<file path="src/rtl/load_store_agu_pkg.sv">
// Shared types and helpers for the load/store address-generation stage.
// Byte lanes and data words use MSB-first [0:N-1] numbering.
package load_store_agu_pkg;

  typedef enum logic [1:0] {
    LS_BYTE = 2'd0,
    LS_HALF = 2'd1,
    LS_WORD = 2'd2
  } ls_size_t;

  typedef struct packed {
    ls_size_t size;
    logic     is_store;
    logic     byte_reverse;
    logic     update;
  } ls_op_t;

  localparam logic [0:3] MASK_BYTE = 4'b1000;
  localparam logic [0:3] MASK_HALF = 4'b1100;
  localparam logic [0:3] MASK_WORD = 4'b1111;

  function automatic logic [0:3] ls_byte_mask(
    input ls_size_t size
  );
    logic [0:3] m;
    m = '0;
    unique case (1'b1)
      size == LS_BYTE: m = MASK_BYTE;
      size == LS_HALF: m = MASK_HALF;
      size == LS_WORD: m = MASK_WORD;
      default:         m = '0;
    endcase
    return m;
  endfunction

  // Low-order source bytes move to the left-most lanes.
  function automatic logic [0:31] ls_align_store(
    input ls_size_t    size,
    input logic        byte_reverse,
    input logic [0:31] data
  );
    logic [0:31] d;
    d = '0;
    unique case (1'b1)
      size == LS_BYTE:
        d = {data[24:31], 24'b0};
      size == LS_HALF:
        d = byte_reverse
          ? {data[24:31], data[16:23], 16'b0}
          : {data[16:31], 16'b0};
      size == LS_WORD:
        d = byte_reverse
          ? {data[24:31], data[16:23],
             data[8:15], data[0:7]}
          : data;
      default:
        d = '0;
    endcase
    return d;
  endfunction

endpackage

</file>
<file path="src/rtl/load_store_agu_if.sv">
// Bundle of the op input, data_mem output and update-result ports.
// master drives ops and consumes results; slave is the AGU.
interface load_store_agu_if
  import load_store_agu_pkg::*;
#(
  parameter int RS_ID_WIDTH = 7
);

  logic                   input_valid;
  logic                   input_ready;
  logic [RS_ID_WIDTH-1:0] rs_id_in;
  logic [4:0]             result_reg_addr_in;
  logic [4:0]             ra_addr_in;
  ls_op_t                 ls_op_in;
  logic                   ra_is_zero;
  logic [0:31]            operand_a;
  logic [0:31]            operand_b;
  logic [0:31]            store_data;

  logic                   mem_valid;
  logic                   mem_ready;
  logic [RS_ID_WIDTH-1:0] rs_id_out;
  logic [4:0]             result_reg_addr_out;
  logic [0:31]            mem_address;
  logic [0:3]             mem_write_en;
  logic [0:31]            mem_write_data;
  logic [0:3]             mem_read_en;

  logic                   upd_valid;
  logic                   upd_ready;
  logic [RS_ID_WIDTH-1:0] upd_rs_id;
  logic [4:0]             upd_reg_addr;
  logic [0:31]            upd_value;

  modport slave (
    input  input_valid,
    output input_ready,
    input  rs_id_in,
    input  result_reg_addr_in,
    input  ra_addr_in,
    input  ls_op_in,
    input  ra_is_zero,
    input  operand_a,
    input  operand_b,
    input  store_data,
    output mem_valid,
    input  mem_ready,
    output rs_id_out,
    output result_reg_addr_out,
    output mem_address,
    output mem_write_en,
    output mem_write_data,
    output mem_read_en,
    output upd_valid,
    input  upd_ready,
    output upd_rs_id,
    output upd_reg_addr,
    output upd_value
  );

  modport master (
    output input_valid,
    input  input_ready,
    output rs_id_in,
    output result_reg_addr_in,
    output ra_addr_in,
    output ls_op_in,
    output ra_is_zero,
    output operand_a,
    output operand_b,
    output store_data,
    input  mem_valid,
    output mem_ready,
    input  rs_id_out,
    input  result_reg_addr_out,
    input  mem_address,
    input  mem_write_en,
    input  mem_write_data,
    input  mem_read_en,
    input  upd_valid,
    output upd_ready,
    input  upd_rs_id,
    input  upd_reg_addr,
    input  upd_value
  );

endinterface

</file>
<file path="src/rtl/load_store_agu.sv">
// Load/store AGU: effective address, lane masks and store alignment,
// registered once and forked to data_mem and the rA update port.
module load_store_agu
  import load_store_agu_pkg::*;
#(
  parameter int RS_ID_WIDTH = 7
) (
  input logic             clk,
  input logic             rst_n,
  load_store_agu_if.slave bus
);

  logic                   accept;
  logic                   mem_pend;
  logic                   mem_pend_d;
  logic                   upd_pend;
  logic                   upd_pend_d;

  logic [0:31]            base;
  logic [0:31]            ea;
  logic [0:3]             mask;
  logic [0:3]             wen_d;
  logic [0:3]             ren_d;
  logic [0:31]            wdata_d;

  logic [RS_ID_WIDTH-1:0] rs_id_q;
  logic [4:0]             rd_q;
  logic [4:0]             ra_q;
  logic [0:31]            ea_q;
  logic [0:3]             wen_q;
  logic [0:3]             ren_q;
  logic [0:31]            wdata_q;

  // Stage frees up once both consumers finish this cycle.
  assign bus.input_ready =
    (~mem_pend | bus.mem_ready) &
    (~upd_pend | bus.upd_ready);

  assign accept = bus.input_valid
                & bus.input_ready;

  always_comb begin
    base    = bus.ra_is_zero ? '0 : bus.operand_a;
    ea      = base + bus.operand_b;
    mask    = ls_byte_mask(bus.ls_op_in.size);
    wen_d   = '0;
    ren_d   = '0;
    wdata_d = '0;
    if (bus.ls_op_in.is_store) begin
      wen_d   = mask;
      wdata_d = ls_align_store(
        bus.ls_op_in.size,
        bus.ls_op_in.byte_reverse,
        bus.store_data
      );
    end else begin
      ren_d = mask;
    end
  end

  always_comb begin
    mem_pend_d = mem_pend & ~bus.mem_ready;
    upd_pend_d = upd_pend & ~bus.upd_ready;
    if (accept) begin
      mem_pend_d = 1'b1;
      upd_pend_d = bus.ls_op_in.update;
    end
  end

  always_ff @(posedge clk or negedge rst_n) begin
    if (!rst_n) begin
      mem_pend <= 1'b0;
      upd_pend <= 1'b0;
      rs_id_q  <= '0;
      rd_q     <= '0;
      ra_q     <= '0;
      ea_q     <= '0;
      wen_q    <= '0;
      ren_q    <= '0;
      wdata_q  <= '0;
    end else begin
      mem_pend <= mem_pend_d;
      upd_pend <= upd_pend_d;
      if (accept) begin
        rs_id_q <= bus.rs_id_in;
        rd_q    <= bus.result_reg_addr_in;
        ra_q    <= bus.ra_addr_in;
        ea_q    <= ea;
        wen_q   <= wen_d;
        ren_q   <= ren_d;
        wdata_q <= wdata_d;
      end
    end
  end

  assign bus.mem_valid           = mem_pend;
  assign bus.rs_id_out           = rs_id_q;
  assign bus.result_reg_addr_out = rd_q;
  assign bus.mem_address         = ea_q;
  assign bus.mem_write_en        = wen_q;
  assign bus.mem_write_data      = wdata_q;
  assign bus.mem_read_en         = ren_q;

  assign bus.upd_valid    = upd_pend;
  assign bus.upd_rs_id    = rs_id_q;
  assign bus.upd_reg_addr = ra_q;
  assign bus.upd_value    = ea_q;

endmodule

</file>
<file path="src/flat_wrapper.sv">
// flat-port wrapper written by rule: the top's interface ports become plain ports
module load_store_agu_flat import load_store_agu_pkg::*;
#(
  parameter int RS_ID_WIDTH = 7
)
  (clk, rst_n, bus_input_valid, bus_input_ready, bus_rs_id_in, bus_result_reg_addr_in, bus_ra_addr_in, bus_ls_op_in, bus_ra_is_zero, bus_operand_a, bus_operand_b, bus_store_data, bus_mem_valid, bus_mem_ready, bus_rs_id_out, bus_result_reg_addr_out, bus_mem_address, bus_mem_write_en, bus_mem_write_data, bus_mem_read_en, bus_upd_valid, bus_upd_ready, bus_upd_rs_id, bus_upd_reg_addr, bus_upd_value);
  load_store_agu_if #(.RS_ID_WIDTH(RS_ID_WIDTH)) bus_i ();
  input logic clk;
  input logic rst_n;
  input wire logic [$bits(bus_i.input_valid)-1:0] bus_input_valid;
  output wire logic [$bits(bus_i.input_ready)-1:0] bus_input_ready;
  input wire logic [$bits(bus_i.rs_id_in)-1:0] bus_rs_id_in;
  input wire logic [$bits(bus_i.result_reg_addr_in)-1:0] bus_result_reg_addr_in;
  input wire logic [$bits(bus_i.ra_addr_in)-1:0] bus_ra_addr_in;
  input wire logic [$bits(bus_i.ls_op_in)-1:0] bus_ls_op_in;
  input wire logic [$bits(bus_i.ra_is_zero)-1:0] bus_ra_is_zero;
  input wire logic [$bits(bus_i.operand_a)-1:0] bus_operand_a;
  input wire logic [$bits(bus_i.operand_b)-1:0] bus_operand_b;
  input wire logic [$bits(bus_i.store_data)-1:0] bus_store_data;
  output wire logic [$bits(bus_i.mem_valid)-1:0] bus_mem_valid;
  input wire logic [$bits(bus_i.mem_ready)-1:0] bus_mem_ready;
  output wire logic [$bits(bus_i.rs_id_out)-1:0] bus_rs_id_out;
  output wire logic [$bits(bus_i.result_reg_addr_out)-1:0] bus_result_reg_addr_out;
  output wire logic [$bits(bus_i.mem_address)-1:0] bus_mem_address;
  output wire logic [$bits(bus_i.mem_write_en)-1:0] bus_mem_write_en;
  output wire logic [$bits(bus_i.mem_write_data)-1:0] bus_mem_write_data;
  output wire logic [$bits(bus_i.mem_read_en)-1:0] bus_mem_read_en;
  output wire logic [$bits(bus_i.upd_valid)-1:0] bus_upd_valid;
  input wire logic [$bits(bus_i.upd_ready)-1:0] bus_upd_ready;
  output wire logic [$bits(bus_i.upd_rs_id)-1:0] bus_upd_rs_id;
  output wire logic [$bits(bus_i.upd_reg_addr)-1:0] bus_upd_reg_addr;
  output wire logic [$bits(bus_i.upd_value)-1:0] bus_upd_value;
  assign bus_i.input_valid = bus_input_valid;
  assign bus_input_ready = bus_i.input_ready;
  assign bus_i.rs_id_in = bus_rs_id_in;
  assign bus_i.result_reg_addr_in = bus_result_reg_addr_in;
  assign bus_i.ra_addr_in = bus_ra_addr_in;
  assign bus_i.ls_op_in = bus_ls_op_in;
  assign bus_i.ra_is_zero = bus_ra_is_zero;
  assign bus_i.operand_a = bus_operand_a;
  assign bus_i.operand_b = bus_operand_b;
  assign bus_i.store_data = bus_store_data;
  assign bus_mem_valid = bus_i.mem_valid;
  assign bus_i.mem_ready = bus_mem_ready;
  assign bus_rs_id_out = bus_i.rs_id_out;
  assign bus_result_reg_addr_out = bus_i.result_reg_addr_out;
  assign bus_mem_address = bus_i.mem_address;
  assign bus_mem_write_en = bus_i.mem_write_en;
  assign bus_mem_write_data = bus_i.mem_write_data;
  assign bus_mem_read_en = bus_i.mem_read_en;
  assign bus_upd_valid = bus_i.upd_valid;
  assign bus_i.upd_ready = bus_upd_ready;
  assign bus_upd_rs_id = bus_i.upd_rs_id;
  assign bus_upd_reg_addr = bus_i.upd_reg_addr;
  assign bus_upd_value = bus_i.upd_value;
  load_store_agu #(.RS_ID_WIDTH(RS_ID_WIDTH)) u_core (.clk(clk), .rst_n(rst_n), .bus(bus_i));
endmodule
</file>
<file path="config.mk">
export PLATFORM = asap7
export DESIGN_NAME = load_store_agu_flat
export DESIGN_NICKNAME = d
export VERILOG_FILES = /design/src/rtl/load_store_agu_pkg.sv /design/src/rtl/load_store_agu_if.sv /design/src/rtl/load_store_agu.sv /design/src/flat_wrapper.sv
export SDC_FILE = /design/constraint.sdc
export NUM_CORES = 1
export LEC_CHECK = 0
export BUFFER_PORTS_ARGS = -buffer_cell BUFx4_ASAP7_75t_R
export CAP_MARGIN = 5
export CORE_MARGIN = 1
export CORE_UTILIZATION = 44
export CORNER = TC
export CTS_CLUSTER_SIZE = 25
export DETAILED_ROUTE_END_ITERATION = 7
export PLACE_DENSITY = 0.71
export SETUP_SLACK_MARGIN = 50.0
export SYNTH_ARGS = -nofsm -noshare
export SYNTH_HDL_FRONTEND = slang
export SYNTH_SLANG_ARGS = --single-unit
</file>
<file path="constraint.sdc">
# times in ps, capacitances in fF
create_clock -name clk -period 1730 [get_ports clk]
set_input_delay 259.5 -clock clk [delete_from_list [all_inputs] [get_ports clk]]
set_output_delay 259.5 -clock clk [all_outputs]
set_load 10 [all_outputs]
</file>
==> results of run 1 <==
-- worst max-delay path: cells and delay by family --
| kind | cells | cell delay (ps) |
|---|---|---|
| AO/OA/AOI/OAI | 2 | 72 |
| buffers and inverters | 3 | 220 |
| AND/OR/NAND/NOR | 5 | 196 |
-- flip-flops by register name, indices dropped and copies added (netlist names) --
name                            cells
u_core.bus.mem_read_en              3
u_core.bus.upd_reg_addr             5
u_core.bus.upd_valid                1
u_core.bus.mem_address             32
u_core.bus.mem_write_data          32
u_core.bus.mem_write_en             3
u_core.bus.mem_valid                1
u_core.bus.result_reg_addr_out      5
u_core.bus.rs_id_out                7
-- through the flow --
stage | power [mW] | setup slack (ps)
after floorplan | 0.213 | 986
final | 0.290 | 980
after CTS | 0.291 | 1001
after global routing | 0.298 | 973
after detailed placement | 0.254 | 928
after global placement | 0.253 | 935
-- power groups by stage --
stage | Sequential [mW] | Combinational [mW] | Clock, mW
floorplan | 0.0668 | 0.146 | 0
global placement | 0.0673 | 0.186 | 0
detailed placement | 0.0675 | 0.186 | 0
CTS | 0.0659 | 0.187 | 0.0383
global route | 0.0663 | 0.192 | 0.0402
finish | 0.0658 | 0.186 | 0.0377
-- final timing paths --
| check | start | endpoint | cells past startpoint |
|---|---|---|---|
| min reg2reg | u_core.bus.mem_read_en[1] | u_core.bus.mem_read_en[1] | 1 |
| max reg2reg | u_core.bus.mem_valid | u_core.bus.mem_write_data[13] | 4 |
| max in group asynchronous | rst_n | u_core.bus.mem_write_data[6] | 1 |
| min in group asynchronous | rst_n | u_core.bus.rs_id_out[2] | 1 |
| max | bus_ra_is_zero | u_core.bus.mem_address[4] | 10 |
| min | u_core.bus.mem_read_en[1] | u_core.bus.mem_read_en[1] | 1 |
-- synth_stat cells, drive strengths merged (11+ instances only) --
cell	count	share of area, %
INV	162	5.2
BUF	135	7.8
AO21	122	7.9
DFFASRHQN	89	25
AND2	88	5.7
OA21	72	5.4
XNOR2	61	7.2
OA211	54	4.6
NAND2	43	2.8
AND3	38	2.4
NOR2	32	2.1
OR3	28	1.8
AND4	22	1.7
AO22	21	2.0
OR4	20	1.5
OR2	19	1.2
OAI21	18	1.5
AO221	15	1.6
XOR2	14	1.7
OR5	13	1.1
AND5	11	0.94
AOI21	11	0.94
-- layout make-up --
cell class	instances	area [µm²]	area share, %
tie cells	89	3.89	2.42
multi-input cells	770	84.4	52.4
clock buffers	12	1.37	0.851
flip-flops and latches	89	33.7	21.0
inverters	162	7.10	4.41
repair buffers	257	26.2	16.3
well taps	128	3.73	2.32
clock inverters	4	0.612	0.380
-- kinds of logic after synthesis --
| kind of cell | count (synthesis) | synth area share [%] |
|---|---|---|
| buffers and inverters | 297 | 13.0 |
| adders and majority gates | 11 | 1.12 |
| DFF | 89 | 24.8 |
| xor gates and xnor gates | 75 | 8.90 |
| AOI/OAI and AO/OA | 353 | 28.8 |
| other | 1 | 0.0322 |
| and+or+nand+nor | 331 | 23.3 |
-- per-layer routing --
layer  vias up  part of all wire (%)  track usage [%]
M7           -                     0                0
M6           0                 0.059                0
M5           2                   3.9             2.85
M4         135                    10             2.70
M3         710                    46             20.3
M2        6071                    39             25.2
M1        4293                     -                -
==> run metrics, run 1 <==
placed inst area=159 µm²; # fillers=1724; Nets=1503; RSZ-0062 raised after global routing=no; share of cells above drive strength 1=44.1%; Startpoint Class=input pin; power density over the cells=1800 nW/µm²; Worst Setup Path Type=input pin to flip-flop; M2 Routed Length=1.33 mm; CTS tree=done; CTS-repair resized insts=0; Mapped Cells=1157; most frequent cells in the layout=BUFx4 (263), INVx1 (161), AO21x1 (122); I/O Pins=255; Avg WL per Cell=2.26 µm; max_cap viols=0; WP data required=1776 ps; Leak=125 nW; Vias=11200; post-synthesis sequential area ratio=24.8%; DR WL M4=355 µm; Psw=0.142 mW; endpoints failing setup=0; setup repair bufs after CTS=0; worst min path class=flip-flop to flip-flop; Initial Util=44.9%; CTS H-tree lvls=3; # placed instances=1495; Final GP Congestion=0.575; drt total wl=3.41 mm; Max Freq=1330 MHz; initial drt markers=334; first-pass GRT wire length=5.21 mm; Die X=19.6 µm; die height=19.6 µm; Top FF cell, synth=DFFASRHQNx1; clk slew on worst S/H paths=26 ps; ANT cells=0; largest net degree at the start of global routing=90; #FFs+latches synth=89; core region area=302 µm²; Buffers on Ports=254; Root Driver=BUFx4; period utilisation layout=43.3%; M3 WL=1.58 mm; worst slew pin tran=229 ps; clk sinks=89; crit-path max FO=66; Synth Area per Inst=0.117 µm²; DRT Pass-1 Iters=4; Worst Setup End Kind=flip-flop; Tmin final=750 ps; total grt overflow=0; switching share of power=49.2%; Post-DRT Antenna Nets=0; Cell Area, Synth=136 µm²; slowest cell on the critical path=INVx2; Layout Cells excl Fill=1511; utilization after layout=53.3%; Worst VDD drop=0.722 mV; final slew viol count=0; post-route cell area=161 µm²; dpl hpwl=2.68 mm; Pint=0.147 mW; YS warnings=1; Cell variety after synth=47; Die Footprint=383 µm²; status=finished clean; part of the power in the clock network=13.0%; Arrival @ worst endpoint=796 ps; Clock Path Buffers=2; DR vias/cell=7.42; FFs w/ async S/R, synth=100%; combinational group share of total power=64.3%; crit-path most repeated cell=OR3x1; overall global routing resource usage=10.4%; cts hold-fix bufs=0; vias in the first global route=10000; clock latency on the worst-skew pair=66 ps; most common cell after layout, fill and taps aside=BUFx4; drt drc=0; Worst path max stage delay=86 ps; crit-path cells=BUFx4 > INVx2 > BUFx3 > AND5x1 > OR3x1 > OAI21x1 > OR3x1 > OR4x1 > OA211x2 > NOR3x2; Total Neg Setup Slack=0 ps; setup slack, reg-to-reg=1312 ps; Seq pwr share=22.7%; worst hold slack=56.7 ps; final hold violations=0; # rows=64; worst relative slew slack=28.4%; CTS buffer count=9; Setup Skew=4.46 ps; Layout area overhead=18.5%
(Power assumes the default switching activity.)
==> run 2, diff against run 1 <==
--- a/config.mk
+++ b/config.mk
@@ -12,7 +12,7 @@
 export CORNER = TC
 export CTS_CLUSTER_SIZE = 25
 export DETAILED_ROUTE_END_ITERATION = 7
-export PLACE_DENSITY = 0.71
+export PLACE_DENSITY = 0.73
 export SETUP_SLACK_MARGIN = 50.0
 export SYNTH_ARGS = -nofsm -noshare
 export SYNTH_HDL_FRONTEND = slang
==> constraint.sdc (replaced) <==
# times in ps, capacitances in fF
create_clock -name clk -period 660 [get_ports clk]
set_input_delay 99 -clock clk [delete_from_list [all_inputs] [get_ports clk]]
set_output_delay 99 -clock clk [all_outputs]
set_load 10 [all_outputs]
==> run metrics, run 2 (same netlist as run 1, synthesis figures left out) <==
status=finished clean (unchanged); # fillers=1722 (was 1724); Critical Path Start=bus_ra_is_zero (unchanged); clock latency on the worst-skew pair=68 ps (was 66 ps); Setup Skew=4.80 ps (was 4.46 ps); clk slew on worst S/H paths=29 ps (was 26 ps); Max Freq=2170 MHz; period utilisation layout=70.0%; power density over the cells=4720 nW/µm² (was 1800 nW/µm²); worst min path class=input pin to flip-flop (was flip-flop to flip-flop); Buffers on Ports=254 (unchanged); Worst path max stage delay=65 ps (was 86 ps); Leak=126 nW (was 125 nW); M2 Routed Length=1.34 mm (was 1.33 mm); core region area=302 µm² (unchanged); DRT Pass-1 Iters=4 (unchanged); Final GP Congestion=0.605 (was 0.575); M3 WL=1.58 mm (about the same); Startpoint Class=input pin (unchanged); initial drt markers=359 (was 334); Total Neg Setup Slack=0 ps (unchanged); worst relative slew slack=29.2% (was 28.4%); drt drc=0 (unchanged); # rows=64 (unchanged); Worst VDD drop=1.92 mV (was 0.722 mV); Crit path buffers/inverters=3 (unchanged); DR vias/cell=7.61 (was 7.42); utilization after layout=53.3% (unchanged); Tmin final=462 ps; Die Footprint=383 µm² (unchanged); WP data required=710 ps (was 1776 ps); CTS-repair resized insts=0 (unchanged); I/O Pins=255 (unchanged); Worst Setup End Kind=flip-flop (unchanged); share of cells above drive strength 1=44.2% (was 44.1%); Arrival @ worst endpoint=512 ps (was 796 ps); endpoints failing setup=0 (unchanged); Worst Hold Launch=bus_mem_ready (was u_core.bus.mem_read_en[1]); die height=19.6 µm (unchanged); Root Driver=BUFx4 (unchanged); Avg WL per Cell=2.26 µm (about the same); delay-heaviest family, CP=simple AND/OR/NAND/NOR gates (was buffers and inverters); Die X=19.6 µm (unchanged); final slew viol count=0 (unchanged); most common cell after layout, fill and taps aside=BUFx4 (unchanged); vias in the first global route=10100 (was 10000); most frequent cells in the layout=BUFx4 (263), INVx1 (161), AO21x1 (122) (unchanged); Layout Cells excl Fill=1513 (was 1511); Clock Path Buffers=2 (unchanged); ANT cells=0 (unchanged); Layout area overhead=18.5% (unchanged); first-pass GRT wire length=5.27 mm (was 5.21 mm); drt total wl=3.42 mm (was 3.41 mm); crit-path max FO=93 (was 66); total grt overflow=0 (unchanged); dpl hpwl=2.66 mm (was 2.68 mm); Worst Setup Path Type=input pin to flip-flop (unchanged); clk sinks=89 (unchanged); largest net degree at the start of global routing=94 (was 90); slowest cell on the critical path=AND5x1 (was INVx2); Post-DRT Antenna Nets=0 (unchanged); RSZ-0062 raised after global routing=no (unchanged); Vias=11500 (was 11200); worst slew pin tran=226 ps (was 229 ps); DR WL M4=350 µm (was 355 µm); CTS H-tree lvls=3 (unchanged); # placed instances=1497 (was 1495); Nets=1505 (was 1503); overall global routing resource usage=10.5% (was 10.4%); CTS buffer count=9 (unchanged); final hold violations=0 (unchanged); max_cap viols=0 (unchanged); r2r startpoint=u_core.bus.mem_valid (unchanged); crit-path cells=BUFx4 > INVx2 > BUFx6f > AND5x1 > OR3x1 > OAI21x1 > OR3x1 > OR4x1 > OA211x2 > NOR3x2 (was BUFx4 > INVx2 > BUFx3 > AND5x1 > OR3x1 > OAI21x1 > OR3x1 > OR4x1 > OA211x2 > NOR3x2); crit-path most repeated cell=OR3x1 (unchanged); Initial Util=44.9% (unchanged); cts hold-fix bufs=0 (unchanged); CTS tree=done (unchanged); setup repair bufs after CTS=0 (unchanged)
[run 2: layer usage]
metal	GRT usage [%]	up-vias
M4	2.23	146
M1	-	4297
M2	26.4	6234
M3	19.6	833
M7	0	-
M5	3.38	2
M6	0	0
[run 2: area by class of cell]
cell class,count,area [µm²],share of cell area [%]
multi-input combinational,770,84.4,52.4
sequential,89,33.7,21.0
timing repair buffer,259,26.4,16.4
inverter,162,7.10,4.41
tie,89,3.89,2.42
tap,128,3.73,2.32
clock buffer,11,1.30,0.806
clock inverter,5,0.452,0.281
[run 2: stage by stage]
stage | setup WS (ps) | hold WS [ps] | total power [mW] | instance area [µm²]
3_5_place_dp | 145 | 56.8 | 0.666 | 159
4_1_cts | 221 | 40.6 | 0.763 | 161
5_1_grt | 201 | 35.8 | 0.782 | 161
3_3_place_gp | 153 | 56.3 | 0.663 | 159
6_report | 198 | 42.1 | 0.760 | 161
2_1_floorplan | 76.4 | 54.8 | 0.558 | 140
[run 2: worst paths after layout]
path | slack (ps) | cells past startpoint | endpoint
hold reg to reg | 55 | 1 | u_core.bus.mem_read_en[1]
setup reg to reg | 249 | 6 | u_core.bus.mem_address[6]
max in group asynchronous | 534 | 1 | u_core.bus.mem_write_data[22]
min in group asynchronous | 69 | 1 | u_core.bus.rs_id_out[2]
setup / recovery | 198 | 10 | u_core.bus.mem_address[4]
hold / removal | 42 | 2 | u_core.bus.mem_valid
[run 2: power by group]
part | internal [mW] | leakage (nW) | switching [mW]
sequential | 0.163 | 14.9 | 0.00965
clock | 0.0400 | 2.16 | 0.0593
combinational | 0.182 | 109 | 0.306
total | 0.385 | 126 | 0.375
==> run 3, diff against run 2 <==
--- a/config.mk
+++ b/config.mk
@@ -12,7 +12,7 @@
 export CORNER = TC
 export CTS_CLUSTER_SIZE = 25
 export DETAILED_ROUTE_END_ITERATION = 7
-export PLACE_DENSITY = 0.73
+export PLACE_DENSITY = 0.71
 export SETUP_SLACK_MARGIN = 50.0
 export SYNTH_ARGS = -nofsm -noshare
 export SYNTH_HDL_FRONTEND = slang
==> constraint.sdc (replaced) <==
# times in ps, capacitances in fF
create_clock -name clk -period 477 [get_ports clk]
set_input_delay 71.55 -clock clk [delete_from_list [all_inputs] [get_ports clk]]
set_output_delay 71.55 -clock clk [all_outputs]
set_load 10 [all_outputs]
==> run metrics, run 3 (same netlist as run 1, synthesis figures left out) <==
largest net degree at the start of global routing=94 (unchanged); Worst Setup Path Type=input pin to flip-flop (unchanged); Arrival @ worst endpoint=452 ps (was 512 ps); DRT Pass-1 Iters=4 (unchanged); endpoints failing setup=0 (unchanged); drt drc=0 (unchanged); overall global routing resource usage=10.3% (was 10.5%); # fillers=1688 (was 1722); Max Freq=2470 MHz; Worst Setup End Kind=flip-flop (unchanged); setup slack, reg-to-reg=164 ps (was 249 ps); R2R Path End=u_core.bus.mem_address[5] (was u_core.bus.mem_address[6]); first-pass GRT wire length=5.20 mm (was 5.27 mm); # placed instances=1501 (was 1497); Total Neg Setup Slack=0 ps (unchanged); # rows=64 (unchanged); initial drt markers=315 (was 359); Layout area overhead=18.8% (was 18.5%); dpl hpwl=2.64 mm (was 2.66 mm); Initial Util=44.9% (unchanged); drt total wl=3.37 mm (was 3.42 mm); cts hold-fix bufs=0 (unchanged); Post-DRT Antenna Nets=0 (unchanged); path depth of the worst reg2reg path=6 (unchanged); CTS-repair resized insts=0 (unchanged); Startpoint Class=input pin (unchanged); core region area=302 µm² (unchanged); power density over the cells=6440 nW/µm² (was 4720 nW/µm²); Die X=19.6 µm (unchanged); Root Driver=BUFx4 (unchanged); Final GP Congestion=0.607 (was 0.605); Buffers on Ports=254 (unchanged); max_cap viols=0 (unchanged); crit-path max FO=93 (unchanged); Worst Hold Launch=bus_mem_ready (unchanged); worst relative slew slack=18.8% (was 29.2%); Clock Path Buffers=2 (unchanged); share of cells above drive strength 1=44.4% (was 44.2%); Worst VDD drop=2.62 mV (was 1.92 mV); M2 Routed Length=1.33 mm (was 1.34 mm); r2r startpoint=u_core.bus.mem_valid (unchanged); setup repair bufs after CTS=0 (unchanged); clk slew on worst S/H paths=29 ps (about the same); most common cell after layout, fill and taps aside=BUFx4 (unchanged); Hold Path Sink=u_core.bus.mem_valid (unchanged); Setup Skew=5.19 ps (was 4.80 ps); Layout Cells excl Fill=1516 (was 1513); final slew viol count=0 (unchanged); clk sinks=89 (unchanged); CTS H-tree lvls=3 (unchanged); Nets=1509 (was 1505); worst min path class=input pin to flip-flop (unchanged); final hold violations=0 (unchanged); worst hold path cell count=2 (unchanged); Leak=126 nW (about the same); die height=19.6 µm (unchanged); Tmin final=405 ps; I/O Pins=255 (unchanged); CTS buffer count=9 (unchanged); period utilisation layout=84.9%; CTS tree=done (unchanged); status=finished clean (unchanged); DR vias/cell=7.43 (was 7.61); RSZ-0062 raised after global routing=no (unchanged); top routing layer in use=M5; DR WL M4=337 µm (was 350 µm); most frequent cells in the layout=BUFx4 (263), INVx1 (161), AO21x1 (122) (unchanged); utilization after layout=53.4% (was 53.3%); ANT cells=0 (unchanged); clock latency on the worst-skew pair=67 ps (was 68 ps); WP data required=523 ps (was 710 ps); worst slew pin tran=260 ps (was 226 ps); vias in the first global route=9852 (was 10100); Die Footprint=383 µm² (unchanged); M3 WL=1.55 mm (was 1.58 mm); total grt overflow=0 (unchanged); Avg WL per Cell=2.22 µm (was 2.26 µm); Vias=11300 (was 11500)
## run 3: cell count changes in the layout (fill, tap and decap cells not counted)
cell,delta
BUFx3,+3
BUFx2,+1
INVx2,-1
INVx3,-1
INVx4,+1
INVx5,+1
INVx6,-1
NAND2x1,-1
NAND2x2,+1
## run 3: power breakdown
part	switching, mW	total (mW)	internal [mW]
clock network	0.0766	0.124	0.0473
logic	0.423	0.676	0.253
registers	0.0130	0.238	0.225
total	0.513	1.04	0.525
## run 3: final cells by class
class / count / area, µm² / share of cell area, %
inverters: 162 / 7.14 / 4.43
flip-flops and latches: 89 / 33.7 / 20.9
clock inverters: 4 / 0.350 / 0.217
multi-input cells: 770 / 84.4 / 52.3
clock buffers: 11 / 1.17 / 0.723
repair buffers: 263 / 26.9 / 16.7
well taps: 128 / 3.73 / 2.31
tie cells: 89 / 3.89 / 2.41
## run 3: worst max path at each step
stage | from | endpoint | cells past startpoint
final | bus_ra_is_zero | u_core.bus.mem_address[4] | 10
after detailed placement | bus_operand_a[0] | u_core.bus.mem_address[3] | 13
after floorplan | bus_ra_is_zero | u_core.bus.mem_address[3] | 16
after global placement | bus_operand_a[0] | u_core.bus.mem_address[3] | 13
after global routing | bus_ra_is_zero | u_core.bus.mem_address[4] | 10
after CTS | bus_operand_a[0] | u_core.bus.mem_address[3] | 13
## run 3: worst max-delay path, stage by stage
cell and delay, ps:
BUFx4 28, INVx5 11, BUFx10 30, AND5x1 60, OR3x1 30, OAI21x1 28, OR3x1 42, OR4x1 45
OA211x2 44, NOR3x2 14
## run 3: stage by stage
| step | power [mW] | instance area (µm²) | hold WS (ps) | worst slack, ps |
|---|---|---|---|---|
| 6_report | 1.04 | 161 | 16.3 | 71.8 |
| 5_1_grt | 1.07 | 161 | 12.3 | 75.4 |
| 3_3_place_gp | 0.920 | 160 | 56.6 | 21.3 |
| 4_1_cts | 1.04 | 161 | 13.9 | 88.3 |
| 3_5_place_dp | 0.922 | 160 | 57.2 | 17.8 |
| 2_1_floorplan | 0.775 | 141 | 50.4 | -6.19 |
## run 3: per-layer routing
layer	GRT usage [%]	up-vias
M1	-	4305
M3	19.5	758
M6	0	0
M4	2.20	140
M2	25.7	6059
M5	3.34	0
M7	0	-
